### src/rtl/aux_resume_button.sv
// Front-panel resume button: two-flop synchronizer, counter debounce and a
// press/auto-repeat FSM that emits single-cycle resume strobes.
module aux_resume_button #(
  parameter int DEBOUNCE_CYCLES = 16,
  parameter bit REPEAT_EN       = 1'b0,
  parameter int REPEAT_DELAY    = 64,
  parameter int REPEAT_PERIOD   = 16,
  parameter int CNT_WIDTH       = 24
) (
  input  logic clk,
  input  logic rst_n,
  input  logic btn,
  output logic resume,
  output logic btn_level
);

  typedef enum logic [1:0] {
    ST_IDLE,
    ST_HELD,
    ST_REPEAT
  } state_t;

  localparam logic [CNT_WIDTH-1:0] DB_LAST     = CNT_WIDTH'(DEBOUNCE_CYCLES - 1);
  localparam logic [CNT_WIDTH-1:0] DELAY_LAST  = CNT_WIDTH'(REPEAT_DELAY - 1);
  localparam logic [CNT_WIDTH-1:0] PERIOD_LAST = CNT_WIDTH'(REPEAT_PERIOD - 1);

  logic                 btn_m;
  logic                 btn_s;
  logic [CNT_WIDTH-1:0] db_cnt;
  logic [CNT_WIDTH-1:0] rep_cnt;
  logic                 mismatch;
  logic                 db_done;
  logic                 level_rise;
  logic                 level_fall;
  state_t               state;
  state_t               state_next;
  logic                 pulse_next;
  logic                 rep_clr;

  // NOTE: clocked state uses non-blocking (<=) so every flop samples the
  // pre-edge value of its neighbours, which is what makes btn_m->btn_s a chain.
  always_ff @(posedge clk or negedge rst_n) begin
    if (!rst_n) begin
      btn_m <= 1'b0;
      btn_s <= 1'b0;
    end else begin
      btn_m <= btn;
      btn_s <= btn_m;
    end
  end

  assign mismatch   = (btn_s != btn_level);
  assign db_done    = mismatch && (db_cnt == DB_LAST);
  assign level_rise = db_done && !btn_level;
  assign level_fall = db_done && btn_level;

  // Any agreeing sample restarts the count, so a bounce can never accumulate.
  always_ff @(posedge clk or negedge rst_n) begin
    if (!rst_n) begin
      db_cnt    <= '0;
      btn_level <= 1'b0;
    end else if (!mismatch || db_done) begin
      db_cnt    <= '0;
      btn_level <= btn_level ^ db_done;
    end else begin
      db_cnt <= db_cnt + 1'b1;
    end
  end

  always_ff @(posedge clk or negedge rst_n) begin
    if (!rst_n) state <= ST_IDLE;
    else        state <= state_next;
  end

  // NOTE: defaulting every comb output before the case keeps paths that do
  // not assign it from inferring a latch.
  always_comb begin
    state_next = state;
    case (state)
      ST_IDLE:   if (level_rise) state_next = ST_HELD;
      ST_HELD: begin
        if (level_fall)                                  state_next = ST_IDLE;
        else if (REPEAT_EN && (rep_cnt == DELAY_LAST))   state_next = ST_REPEAT;
      end
      ST_REPEAT: if (level_fall) state_next = ST_IDLE;
      default:   state_next = ST_IDLE;
    endcase
  end

  // A release accepted on the same edge as a due repeat suppresses the repeat.
  always_comb begin
    pulse_next = 1'b0;
    rep_clr    = 1'b0;
    case (state)
      ST_IDLE: begin
        pulse_next = level_rise;
        rep_clr    = level_rise;
      end
      ST_HELD: begin
        pulse_next = !level_fall && REPEAT_EN && (rep_cnt == DELAY_LAST);
        rep_clr    = pulse_next;
      end
      ST_REPEAT: begin
        pulse_next = !level_fall && (rep_cnt == PERIOD_LAST);
        rep_clr    = pulse_next;
      end
      default: begin
        pulse_next = 1'b0;
        rep_clr    = 1'b0;
      end
    endcase
  end

  always_ff @(posedge clk or negedge rst_n) begin
    if (!rst_n) begin
      rep_cnt <= '0;
      resume  <= 1'b0;
    end else begin
      resume <= pulse_next;
      if (rep_clr || !REPEAT_EN || (state_next == ST_IDLE)) rep_cnt <= '0;
      else                                                   rep_cnt <= rep_cnt + 1'b1;
    end
  end

endmodule

### config.mk
export PLATFORM = asap7
export DESIGN_NAME = aux_resume_button
export DESIGN_NICKNAME = d
export VERILOG_FILES = /design/src/rtl/aux_resume_button.sv
export SDC_FILE = /design/constraint.sdc
export NUM_CORES = 1
export LEC_CHECK = 0
export ABC_AREA = 0
export BUFFER_PORTS_ARGS = -buffer_cell BUFx2_ASAP7_75t_R
export CAP_MARGIN = 20
export CORE_MARGIN = 2.5
export CORE_UTILIZATION = 45
export CORNER = WC
export CTS_BUF_LIST = BUFx4_ASAP7_75t_R
export CTS_CLUSTER_SIZE = 16
export DETAILED_ROUTE_END_ITERATION = 8
export PLACE_DENSITY = 0.6
export SYNTH_ARGS = -nofsm -noshare
export SYNTH_HDL_FRONTEND = slang
export SYNTH_SLANG_ARGS = --single-unit
### constraint.sdc
# times in ps, capacitances in fF
create_clock -name clk -period 740 [get_ports clk]
set_input_delay 74 -clock clk [delete_from_list [all_inputs] [get_ports clk]]
set_output_delay 74 -clock clk [all_outputs]
set_load 2 [all_outputs]
* Yosys cells after proc, flatten, opt, wreduce, memory -nomap -nowiden
Cells that the tools add are included.
** Storage, ports and cells
- Register bits :: 30
** Cells by class
- Add/subtract/negate cells :: 1
- Eq/ne operators :: 6
- Muxes and demuxes :: 5
- Bitwise gates (word level) :: 1
- Reduce and logical (&&, ||, !) cells :: 9
** Operators by type and width (count)
- adder 24 x 1 -> 24 bit, second input constant :: 1
- equality test 24 x 4 -> 1 bit, second input constant :: 1
- two-way mux 24 bit :: 1
- two-way mux 2 bit :: 2
- case mux 2 bit (2 select lines) :: 1
- logical AND 1 bit :: 3
- equality test 2 x 1 -> 1 bit, second input constant :: 1
- equality test 2 bit, second input constant :: 1
- logical NOT 1 bit :: 2
- logical NOT 2 bit :: 1
- inequality test 2 x 1 -> 1 bit, second input constant :: 1
- inequality test 2 bit, second input constant :: 1
- AND reduction 2 bit :: 1
- OR reduction 2 bit :: 1
- logical OR 1 bit :: 1
- two-way mux 1 bit :: 1
- inequality test 1 bit :: 1
- XOR 1 bit :: 1

* Depth between registers and ports, before layout
Gate-level depths: netlist of run 1.
- Depth in word-level cells :: 5
- Gate-level depth with buffers :: 7
- Mapped depth without buffers :: 4

* Least setup slack after synthesis of run 1
No wires, ideal clock.
- Path type :: register to register
- Start point :: reg db_cnt[0]
- End point :: reg db_cnt[22]
- Data arrival time :: 403.7 ps
- Data required time :: 705.0 ps
- Setup slack :: 301.2 ps
- Cell stages (with the launch flop) :: 8
- Period minus slack after synthesis :: 438.8 ps
- Cells stage by stage :: DFFASRHQNx1 OR5x1 BUFx6f OR3x1 BUFx6f BUFx12f OAI21x1 AND3x2
** On the way
- Word-level cells in the longest chain between the ends :: 4
** RTL lines
- start: declaration :: RTL line 29 : logic [CNT_WIDTH-1:0] db_cnt;
- start signal: assignment :: RTL line 66 : db_cnt <= db_cnt + 1'b1;
- parallel branches: the longest is 3 deep, another holds adder 24 x 1 -> 24 bit
- two-way mux 24 bit (*) :: RTL line 62 : end else if (!mismatch || db_done) begin
Every way passes the cells marked *.
A chain may end at the register's enable or synchronous reset.

* Worst setup path after layout of run 1
- Start point :: reg db_cnt[0]
- End point :: reg db_cnt[12]
The elaborated chain is that of the path after synthesis.

==> results of run 1 <==
## stage by stage
step / setup slack [ps] / cell area (sq um) / utilization / cells / total power [mW]
3_3_place_gp: 219 / 24.2 / 0.507 / 212 / 0.0257
5_1_grt: 197 / 24.9 / 0.522 / 220 / 0.0507
2_1_floorplan: 301 / 24.2 / - / 172 / 0.0249
3_5_place_dp: 214 / 24.2 / 0.507 / 212 / 0.0257
4_1_cts: 211 / 24.9 / 0.522 / 220 / 0.0489
6_report: 211 / 24.9 / 0.522 / 220 / 0.0484
## registers in the layout, summed over array words and instances (netlist names)
register,count
btn_level,1
btn_m,1
btn_s,1
db_cnt,24
resume,1
state,1
## final timing paths
path,depth (start not counted),slack (ps),endpoint,startpoint
max,4,211,db_cnt[12]$_DFF_PN0_,db_cnt[0]$_DFF_PN0_
min,2,24,btn_m$_DFF_PN0_,btn
max reg2reg,4,211,db_cnt[12]$_DFF_PN0_,db_cnt[0]$_DFF_PN0_
min reg2reg,1,68,btn_s$_DFF_PN0_,btn_m$_DFF_PN0_
max in group asynchronous,1,665,db_cnt[21]$_DFF_PN0_,rst_n
min in group asynchronous,1,33,db_cnt[7]$_DFF_PN0_,rst_n
## synthesized netlist by cell type, types with 2 or more instances
library cell  instances  area share
XOR2x2                4       0.028
OR3x1                11       0.042
OR5x1                 3       0.015
AND4x1               12       0.053
AOI21x1               3       0.015
OAI21x1              12       0.061
INVx1                 6       0.011
DFFASRHQNx1          29        0.48
OR4x2                 2       0.010
BUFx6f                8       0.051
OA211x2               8       0.041
NAND2x1               9       0.034
AND3x1               12       0.046
OR2x4                 3       0.015
AND2x2                4       0.015
BUFx2                 4       0.013
OR4x1                 4       0.018
## final cells by class
cell class              count  area, sq um  area share
repair buffers              5        0.365      0.0146
multi-input cells          94         9.91       0.398
inverters                   6        0.262      0.0105
clock buffers               6        0.612      0.0246
tie cells                  29         1.27      0.0509
flip-flops and latches     29         11.0       0.441
well taps                  50         1.46      0.0585
clock inverters             1       0.0583     0.00234
## power breakdown
part / internal (mW) / switching (mW) / total (mW)
registers: 0.0212 / 0.000614 / 0.0218
logic: 0.000920 / 0.00230 / 0.00341
clock network: 0.0116 / 0.0114 / 0.0231
## cells by family after synthesis
kind of cell              count (synthesis)  synth area share
DFF                                      29             0.478
and+or+nand+nor                          66             0.279
AOI/OAI and AO/OA                        23             0.117
xor gates and xnor gates                  5            0.0348
other                                     1           0.00190
buffers and inverters                    20            0.0899
## repair_timing
item / in CTS / in global routing
hold buffers: 1 / 0
hold endpoints to repair: 1 / 0
setup buffers: 0 / 0
## worst reg2reg max path: cells and delay by family, from the launching register on
kind | cells | stage delay, ps
simple gates | 3 | 291
xor+xnor | 1 | 84
flops | 1 | 127
## layer usage
layer,up-vias,global-route usage,share of wire
M3,54,0.0621,0.52
M6,0,0,0
M7,-,0,0
M5,0,0.00818,0.016
M2,823,0.0699,0.39
M4,9,0.0142,0.072
M1,541,-,-
==> flow_summary.json, run 1 <==
{
  "h-tree-depth": 2,
  "dr_wl_m4_um": 27,
  "drv_slew": 0,
  "dp_hpwl_um": 262,
  "cpPeakStageDelay_ps": 135,
  "layout_common_cells": "29 x DFFASRHQNx1, 29 x TIEHIx1, 12 x AND4x1, 12 x OAI21x1, 12 x AND3x1",
  "detail_route.first_pass.iterations": 3,
  "final_layout_size_suffix_gt1_frac": 0.224,
  "fill_cells": 266,
  "grt_pass1_wl_um": 617,
  "synthArstFlopShare": 1.00,
  "cts.path.max_buffers": 2,
  "syn_area_per_cell_sq_um": 0.160,
  "peakVddDrop_v": 0.000439,
  "cap_violations": 0,
  "cts_resized": 0,
  "arrival_ps": 578,
  "setup_viol": 0,
  "drc": 0,
  "hold_violations": 0,
  "cellPowerDensity_nw_per_um2": 1940,
  "worstSetupStartpointType": "flop",
  "crit_chain": "OR5x1 > OR3x1 > XOR2x2 > AND2x2",
  "vias_per_cell": 6.49,
  "synth_area_sq_um": 23.0,
  "wire_per_inst_um": 1.70,
  "cts_tree": "done",
  "path_class": "reg2reg",
  "fin_crit_ps": 529,
  "end_kind": "flop",
  "hold_slack_ps": 23.7,
  "detail-route-antenna-nets": 0,
  "core_area_sq_um": 47.7,
  "fmax_ghz": 1.89,
  "dieHeight_um": 12.2,
  "max_slew_margin": 0.273,
  "cts_root_buf": "BUFx4",
  "yosysSeqAreaShare": 0.478,
  "cp_top_family": "simple AND/OR/NAND/NOR gates",
  "cts.sinks": 29,
  "critical_path_required_ps": 788,
  "skew_ps": 3.99,
  "yosysWarnings": 1,
  "leakagePower_nw": 257,
  "io_pins": 5,
  "critPathSlowestCell": "OR3x1",
  "drt-total-wl_um": 374,
  "vias": 1427,
  "wl_m2_um": 146,
  "finalWeightedCongestion": 0.535,
  "fin_nets": 173,
  "synthCells": 144,
  "worstMarginPinSlew_ps": 233,
  "ys.flop_type": "DFFASRHQNx1",
  "drt_iter0_drc": 45,
  "synth_cell_types": 27,
  "finalSetupTns_ps": 0,
  "io_buffers": 4,
  "num_rows": 25,
  "die_w_um": 12.2,
  "ys_ff_latch": 29,
  "grt_max_degree": 30,
  "critPathBufInv": 0,
  "grt_overflow": 0,
  "rsz0062_at_grt": "false",
  "min_period_over_period": 0.715,
  "dr_wl_m3_um": 194,
  "numCtsBuffers": 5,
  "clk_latency_ps": 76,
  "path_max_fanout": 18,
  "hp-class": "in2reg",
  "clk_pin_slew_ps": 28,
  "diodes": 0,
  "grt_use_total": 0.0318,
  "status": "complete, no violations",
  "grt_pass1_vias": 1272,
  "start_util": 0.482,
  "die_area_sq_um": 148,
  "area_delta_synth_final_pct": 8.30
}
Note: power is estimated with default switching activity, not from simulation.
==> run 2: changes to the inputs <==
ABC_AREA = 1   (was 0)
PLACE_DENSITY = 0.62   (was 0.6)
clock period = 430 ps   (was 740 ps; I/O delays follow)
==> flow_summary.json, run 2 <==
{
  "violations": "negative hold slack",
  "regMostFlops": "db_cnt",
  "top_layer": "M5",
  "end_kind": "flop",
  "grt_use_total": 0.0349,
  "hold_violations": 17,
  "setup_viol": 0,
  "yosysSeqAreaShare": 0.374,
  "cellPowerDensity_nw_per_um2": 2630,
  "peakVddDrop_v": 0.000901,
  "r2r-end": "db_cnt[16]$_DFF_PN0_",
  "io_pins": 5,
  "detail-route-antenna-nets": 0,
  "finalWeightedCongestion": 0.510,
  "io_buffers": 4,
  "worstMarginPinSlew_ps": 193,
  "synth_comb_area_leader": "simple AND/OR/NAND/NOR gates",
  "synth_most_common_cell": "NOR2x1",
  "status": "finished with violations",
  "numCtsBuffers": 5,
  "final_core_util": 0.541,
  "fmax_ghz": 2.51,
  "hold_buffers": 2,
  "drc": 0,
  "critPathMostFrequentCell": "NAND2x1",
  "setup_ws_ps": 32.1,
  "synthCells": 207,
  "crit_chain": "NAND2x1 > NOR2x1 > NAND2x1 > NOR2x2 > INVx2 > OAI21x1 > BUFx6f > AOI21x1",
  "wl_m2_um": 187,
  "grt_max_degree": 30,
  "clk_pin_slew_ps": 32,
  "dr_wl_m4_um": 21,
  "die_w_um": 13.1,
  "synthArstFlopShare": 1.00,
  "finalNonFillerCells": 316,
  "dr_wl_m3_um": 220,
  "fill_cells": 374,
  "grt_pass1_wl_um": 751,
  "start_util": 0.469,
  "fin_nets": 260,
  "diodes": 0,
  "vias": 1720,
  "yosysTopAreaCellShare": 0.374,
  "wire_per_inst_um": 1.39,
  "grt_overflow": 0,
  "detail_route.first_pass.iterations": 2,
  "cts_tree": "done",
  "num_rows": 29,
  "critPathBufInv": 2,
  "max_slew_margin": 0.397,
  "hold_slack_ps": -3.46,
  "leakagePower_nw": 321,
  "stdcell_area_sq_um": 33.8,
  "cp_top_family": "flip-flops",
  "fin_crit_ps": 398,
  "dpl_cell_area_sq_um": 33.0,
  "largest_reg_flops": 24,
  "synth_xor_xnor_area_share": 0.0660,
  "p_total_mw": 0.0892,
  "worstSetupStartpointType": "flop",
  "cap_violations": 0,
  "synth_common_cells": "37 x NOR2x1, 31 x NAND2x1, 29 x DFFASRHQNx1, 23 x INVx1, 12 x NOR2x2",
  "h-tree-depth": 2,
  "place_ws_ps": 31.6,
  "rr_worst_depth": 8,
  "dieHeight_um": 13.1,
  "yosys.area_share.simple": 0.386,
  "critPathSlowestCell": "DFFASRHQNx1",
  "cts_resized": 0,
  "rsz0062_at_grt": "false",
  "syn_area_per_cell_sq_um": 0.142,
  "drt-total-wl_um": 438,
  "skew_ps": 5.46,
  "path_max_fanout": 11,
  "synth_cell_types": 27,
  "core_area_sq_um": 62.6,
  "reg2reg_setup_slack_ps": 32,
  "synth-compound-area-share": 0.104,
  "clk_latency_ps": 79,
  "cts.path.max_buffers": 2,
  "yosysWarnings": 1,
  "ys_top_cells_by_area": "DFFASRHQNx1 37%, NOR2x1 11%, NAND2x1 9.2%",
  "min_period_over_period": 0.925,
  "cpPeakStageDelay_ps": 135,
  "grt_pass1_vias": 1648,
  "arrival_ps": 446,
  "layout_common_cells": "37 x NOR2x1, 31 x NAND2x1, 29 x DFFASRHQNx1, 29 x TIEHIx1, 23 x INVx1",
  "yosysTopAreaCell": "DFFASRHQNx1",
  "regToRegStartpoint": "db_cnt[6]$_DFF_PN0_",
  "cts.sinks": 29,
  "drt_iter0_drc": 61,
  "final_layout_size_suffix_gt1_frac": 0.248,
  "synthAdderAreaFrac": 0,
  "cts_setup_buffers": 0,
  "dp_hpwl_um": 350,
  "ys.flop_type": "DFFASRHQNx1",
  "vias_per_cell": 5.44,
  "dp.cells": 306,
  "synth_area_sq_um": 29.4,
  "finalSetupTns_ps": 0,
  "drv_slew": 0,
  "die_area_sq_um": 171,
  "critical_path_required_ps": 478,
  "final_common_cell": "NOR2x1",
  "area_delta_synth_final_pct": 15.2,
  "cts_root_buf": "BUFx4",
  "ys_ff_latch": 29,
  "hp-class": "in2async",
  "path_class": "reg2reg"
}
-- run 2: changes by cell type after synthesis, moves of 9 or more --
cell     change
OR3x1       -10
AND3x1       -9
NAND3x1     +11
NOR2x2      +12
NOR2x1      +37
NAND2x1     +22
INVx1       +17
-- run 2: cell families (layout without fill, tap and decap cells) --
family	after synthesis	after routing
buffers and inverters	31	54
other	1	29
AND/OR/NAND/NOR	108	108
flip-flops	29	29
AO/OA/AOI/OAI	26	26
XOR/XNOR	12	12
-- run 2: how the worst max path moves through the flow --
| stage | start | end | depth (start not counted) |
|---|---|---|---|
| 2_1_floorplan | btn_level$_DFFE_PN0P_ | db_cnt[13]$_DFF_PN0_ | 7 |
| 3_3_place_gp | db_cnt[6]$_DFF_PN0_ | db_cnt[17]$_DFF_PN0_ | 8 |
| 6_report | db_cnt[6]$_DFF_PN0_ | db_cnt[16]$_DFF_PN0_ | 8 |
| 4_1_cts | db_cnt[6]$_DFF_PN0_ | db_cnt[16]$_DFF_PN0_ | 8 |
| 5_1_grt | db_cnt[6]$_DFF_PN0_ | db_cnt[10]$_DFF_PN0_ | 6 |
| 3_5_place_dp | db_cnt[6]$_DFF_PN0_ | db_cnt[17]$_DFF_PN0_ | 8 |
-- run 2: layer usage --
metal  GRT usage  vias to the layer above
M1             -                      709
M2        0.0762                      959
M3        0.0696                       40
M4        0.0130                       12
M5        0.0104                        0
M6             0                        0
M7             0                        -
-- run 2: report_power, final --
group          switching, mW  internal [mW]  total (mW)
Combinational        0.00591        0.00258     0.00875
Clock                 0.0225         0.0208      0.0433
Sequential          0.000622         0.0364      0.0371
Total                 0.0290         0.0598      0.0892
-- run 2: cell type report --
| class | instances | area, sq um | share of cell area |
|---|---|---|---|
| clock inverter | 2 | 0.131 | 0.00388 |
| sequential | 29 | 11.0 | 0.325 |
| timing repair buffer | 22 | 1.75 | 0.0517 |
| multi-input combinational | 146 | 16.3 | 0.483 |
| tie | 29 | 1.27 | 0.0375 |
| inverter | 24 | 1.06 | 0.0315 |
| clock buffer | 6 | 0.612 | 0.0181 |
| tap | 58 | 1.69 | 0.0500 |
-- run 2: worst reg2reg max path: stages, from the launching register on --
cell and delay (ps):
DFFASRHQNx1 135, NAND2x1 38, NOR2x1 23, NAND2x1 31, NOR2x2 29, INVx2 15, OAI21x1 21, BUFx6f 48
AOI21x1 29
==> run 3: changes to the inputs <==
CELL_PAD_IN_SITES_DETAIL_PLACEMENT = 1   (was not set)
CELL_PAD_IN_SITES_GLOBAL_PLACEMENT = 2   (was not set)
CORE_UTILIZATION = 40   (was 45)
PLACE_DENSITY = 0.76   (was 0.62)
==> flow_summary.json, run 3 (synthesized netlist as in run 2, its figures left out) <==
{
  "diodes": 0,
  "wl_m2_um": 211,
  "largest_reg_flops": 24,
  "vias_per_cell": 5.38,
  "dieHeight_um": 13.6,
  "finalSetupTns_ps": 0,
  "seq_area_sq_um": 11.0,
  "drv_slew": 0,
  "hold_violations": 5,
  "cts_root_buf": "BUFx4",
  "start_util": 0.411,
  "drc": 0,
  "arrival_ps": 450,
  "finalNonFillerCells": 323,
  "status": "finished with violations",
  "dp.cells": 313,
  "setup_viol": 0,
  "drt_iter0_drc": 38,
  "cts_setup_buffers": 0,
  "num_rows": 31,
  "regMostFlops": "db_cnt",
  "dr_wl_m4_um": 21,
  "grt_pass1_vias": 1756,
  "peakVddDrop_v": 0.000910,
  "die_w_um": 13.6,
  "core_area_sq_um": 71.4,
  "worstMarginPinSlew_ps": 199,
  "h-tree-depth": 2,
  "vias": 1739,
  "grt_overflow": 0,
  "netSwitchingFraction": 0.324,
  "io_pins": 5,
  "top_layer": "M5",
  "power.share.clock": 0.481,
  "critical_path_required_ps": 475,
  "regToRegStartpoint": "db_cnt[6]$_DFF_PN0_",
  "end_kind": "flop",
  "cellPowerDensity_nw_per_um2": 2590,
  "finalWeightedCongestion": 0.538,
  "drt-total-wl_um": 496,
  "rr_worst_depth": 8,
  "leakagePower_nw": 324,
  "grt_max_degree": 30,
  "rsz0062_at_grt": "false",
  "area_delta_synth_final_pct": 16.1,
  "p_total_mw": 0.0884,
  "place_ws_ps": 26.1,
  "io_buffers": 4,
  "cts_resized": 0,
  "fill_cells": 486,
  "cts.sinks": 29,
  "final_common_cell": "NOR2x1",
  "final_layout_size_suffix_gt1_frac": 0.257,
  "skew_ps": 5.27,
  "fin_crit_ps": 406,
  "setup.worst_path.start": "db_cnt[6]$_DFF_PN0_",
  "cts.path.max_buffers": 2,
  "fmax_ghz": 2.46,
  "detail-route-antenna-nets": 0,
  "violations": "negative hold slack",
  "internal_power_mw": 0.0594,
  "hold_slack_ps": -0.896,
  "clk_latency_ps": 77,
  "dp_hpwl_um": 402,
  "worstSetupStartpointType": "flop",
  "hp-class": "in2async",
  "min_period_over_period": 0.944,
  "path_class": "reg2reg",
  "detail_route.first_pass.iterations": 2,
  "r2r-end": "db_cnt[18]$_DFF_PN0_",
  "cts_tree": "done",
  "clk_pin_slew_ps": 30,
  "die_area_sq_um": 184,
  "dr_wl_m3_um": 254,
  "grt_pass1_wl_um": 857,
  "layout_common_cells": "37 x NOR2x1, 31 x NAND2x1, 29 x DFFASRHQNx1, 29 x TIEHIx1",
  "fin_nets": 263,
  "max_slew_margin": 0.380,
  "p_seq_frac": 0.420,
  "power.switching_mw": 0.0286,
  "grt_use_total": 0.0363,
  "multi_input_area_sq_um": 16.3,
  "setup_ws_ps": 24.0,
  "wire_per_inst_um": 1.54,
  "reg2reg_setup_slack_ps": 24,
  "comb_power_share": 0.099,
  "numCtsBuffers": 5,
  "path_max_fanout": 10,
  "cap_violations": 0
}
-- run 3: changes by cell type in the layout (fill, tap and decap cells not counted), sizes merged --
cell  before  now
BUF       28   31
-- run 3: power by group through the flow --
stage	sequential (mW)	combinational, mW	clock (mW)
global placement	0.0381	0.00849	0
detailed placement	0.0382	0.00858	0
floorplan	0.0381	0.00679	0
finish	0.0371	0.00877	0.0425
CTS	0.0372	0.00883	0.0434
global route	0.0372	0.00950	0.0457
-- run 3: worst max path at each step --
stage,cells past startpoint,end,slack (ps)
after floorplan,7,db_cnt[13]$_DFF_PN0_,34
after global placement,8,db_cnt[20]$_DFF_PN0_,29
after detailed placement,8,db_cnt[16]$_DFF_PN0_,26
after CTS,8,db_cnt[16]$_DFF_PN0_,21
after global routing,8,db_cnt[18]$_DFF_PN0_,7
final,8,db_cnt[18]$_DFF_PN0_,24
-- run 3: timing repair --
action	CTS	global route
endpoints found under the hold margin	1	0
endpoints found under the setup margin	0	0
hold buffers	2	0
-- run 3: area by class of cell --
cell class                      instances  share of cell area
Inverter                               24              0.0312
Multi-Input combinational cell        146               0.479
Clock buffer                            6              0.0180
Sequential cell                        29               0.322
Tap cell                               62              0.0530
Clock inverter                          2             0.00342
Timing Repair Buffer                   25              0.0560
Tie cell                               29              0.0372
-- run 3: worst max-delay path, stage by stage, from the launching register on --
cell and delay (ps):
DFFASRHQNx1 133, NAND2x1 36, NOR2x1 23, NAND2x1 30, NOR2x2 29, INVx2 15
OAI21x1 19, BUFx3 58, AOI21x1 27
-- run 3: layer usage --
metal	up-vias	GRT usage
M1	714	-
M2	986	0.0803
M3	30	0.0752
M4	9	0.0120
M5	0	0.00777
M6	0	0
M7	-	0
-- run 3: through the flow --
stage | utilization | area [sq um] | hold WS [ps]
5_1_grt | 0.478 | 34.1 | 6.74
3_5_place_dp | 0.465 | 33.2 | 52.3
2_1_floorplan | - | 30.6 | 14.8
3_3_place_gp | 0.465 | 33.2 | 50.1
6_report | 0.478 | 34.1 | -0.896
4_1_cts | 0.478 | 34.1 | 4.58
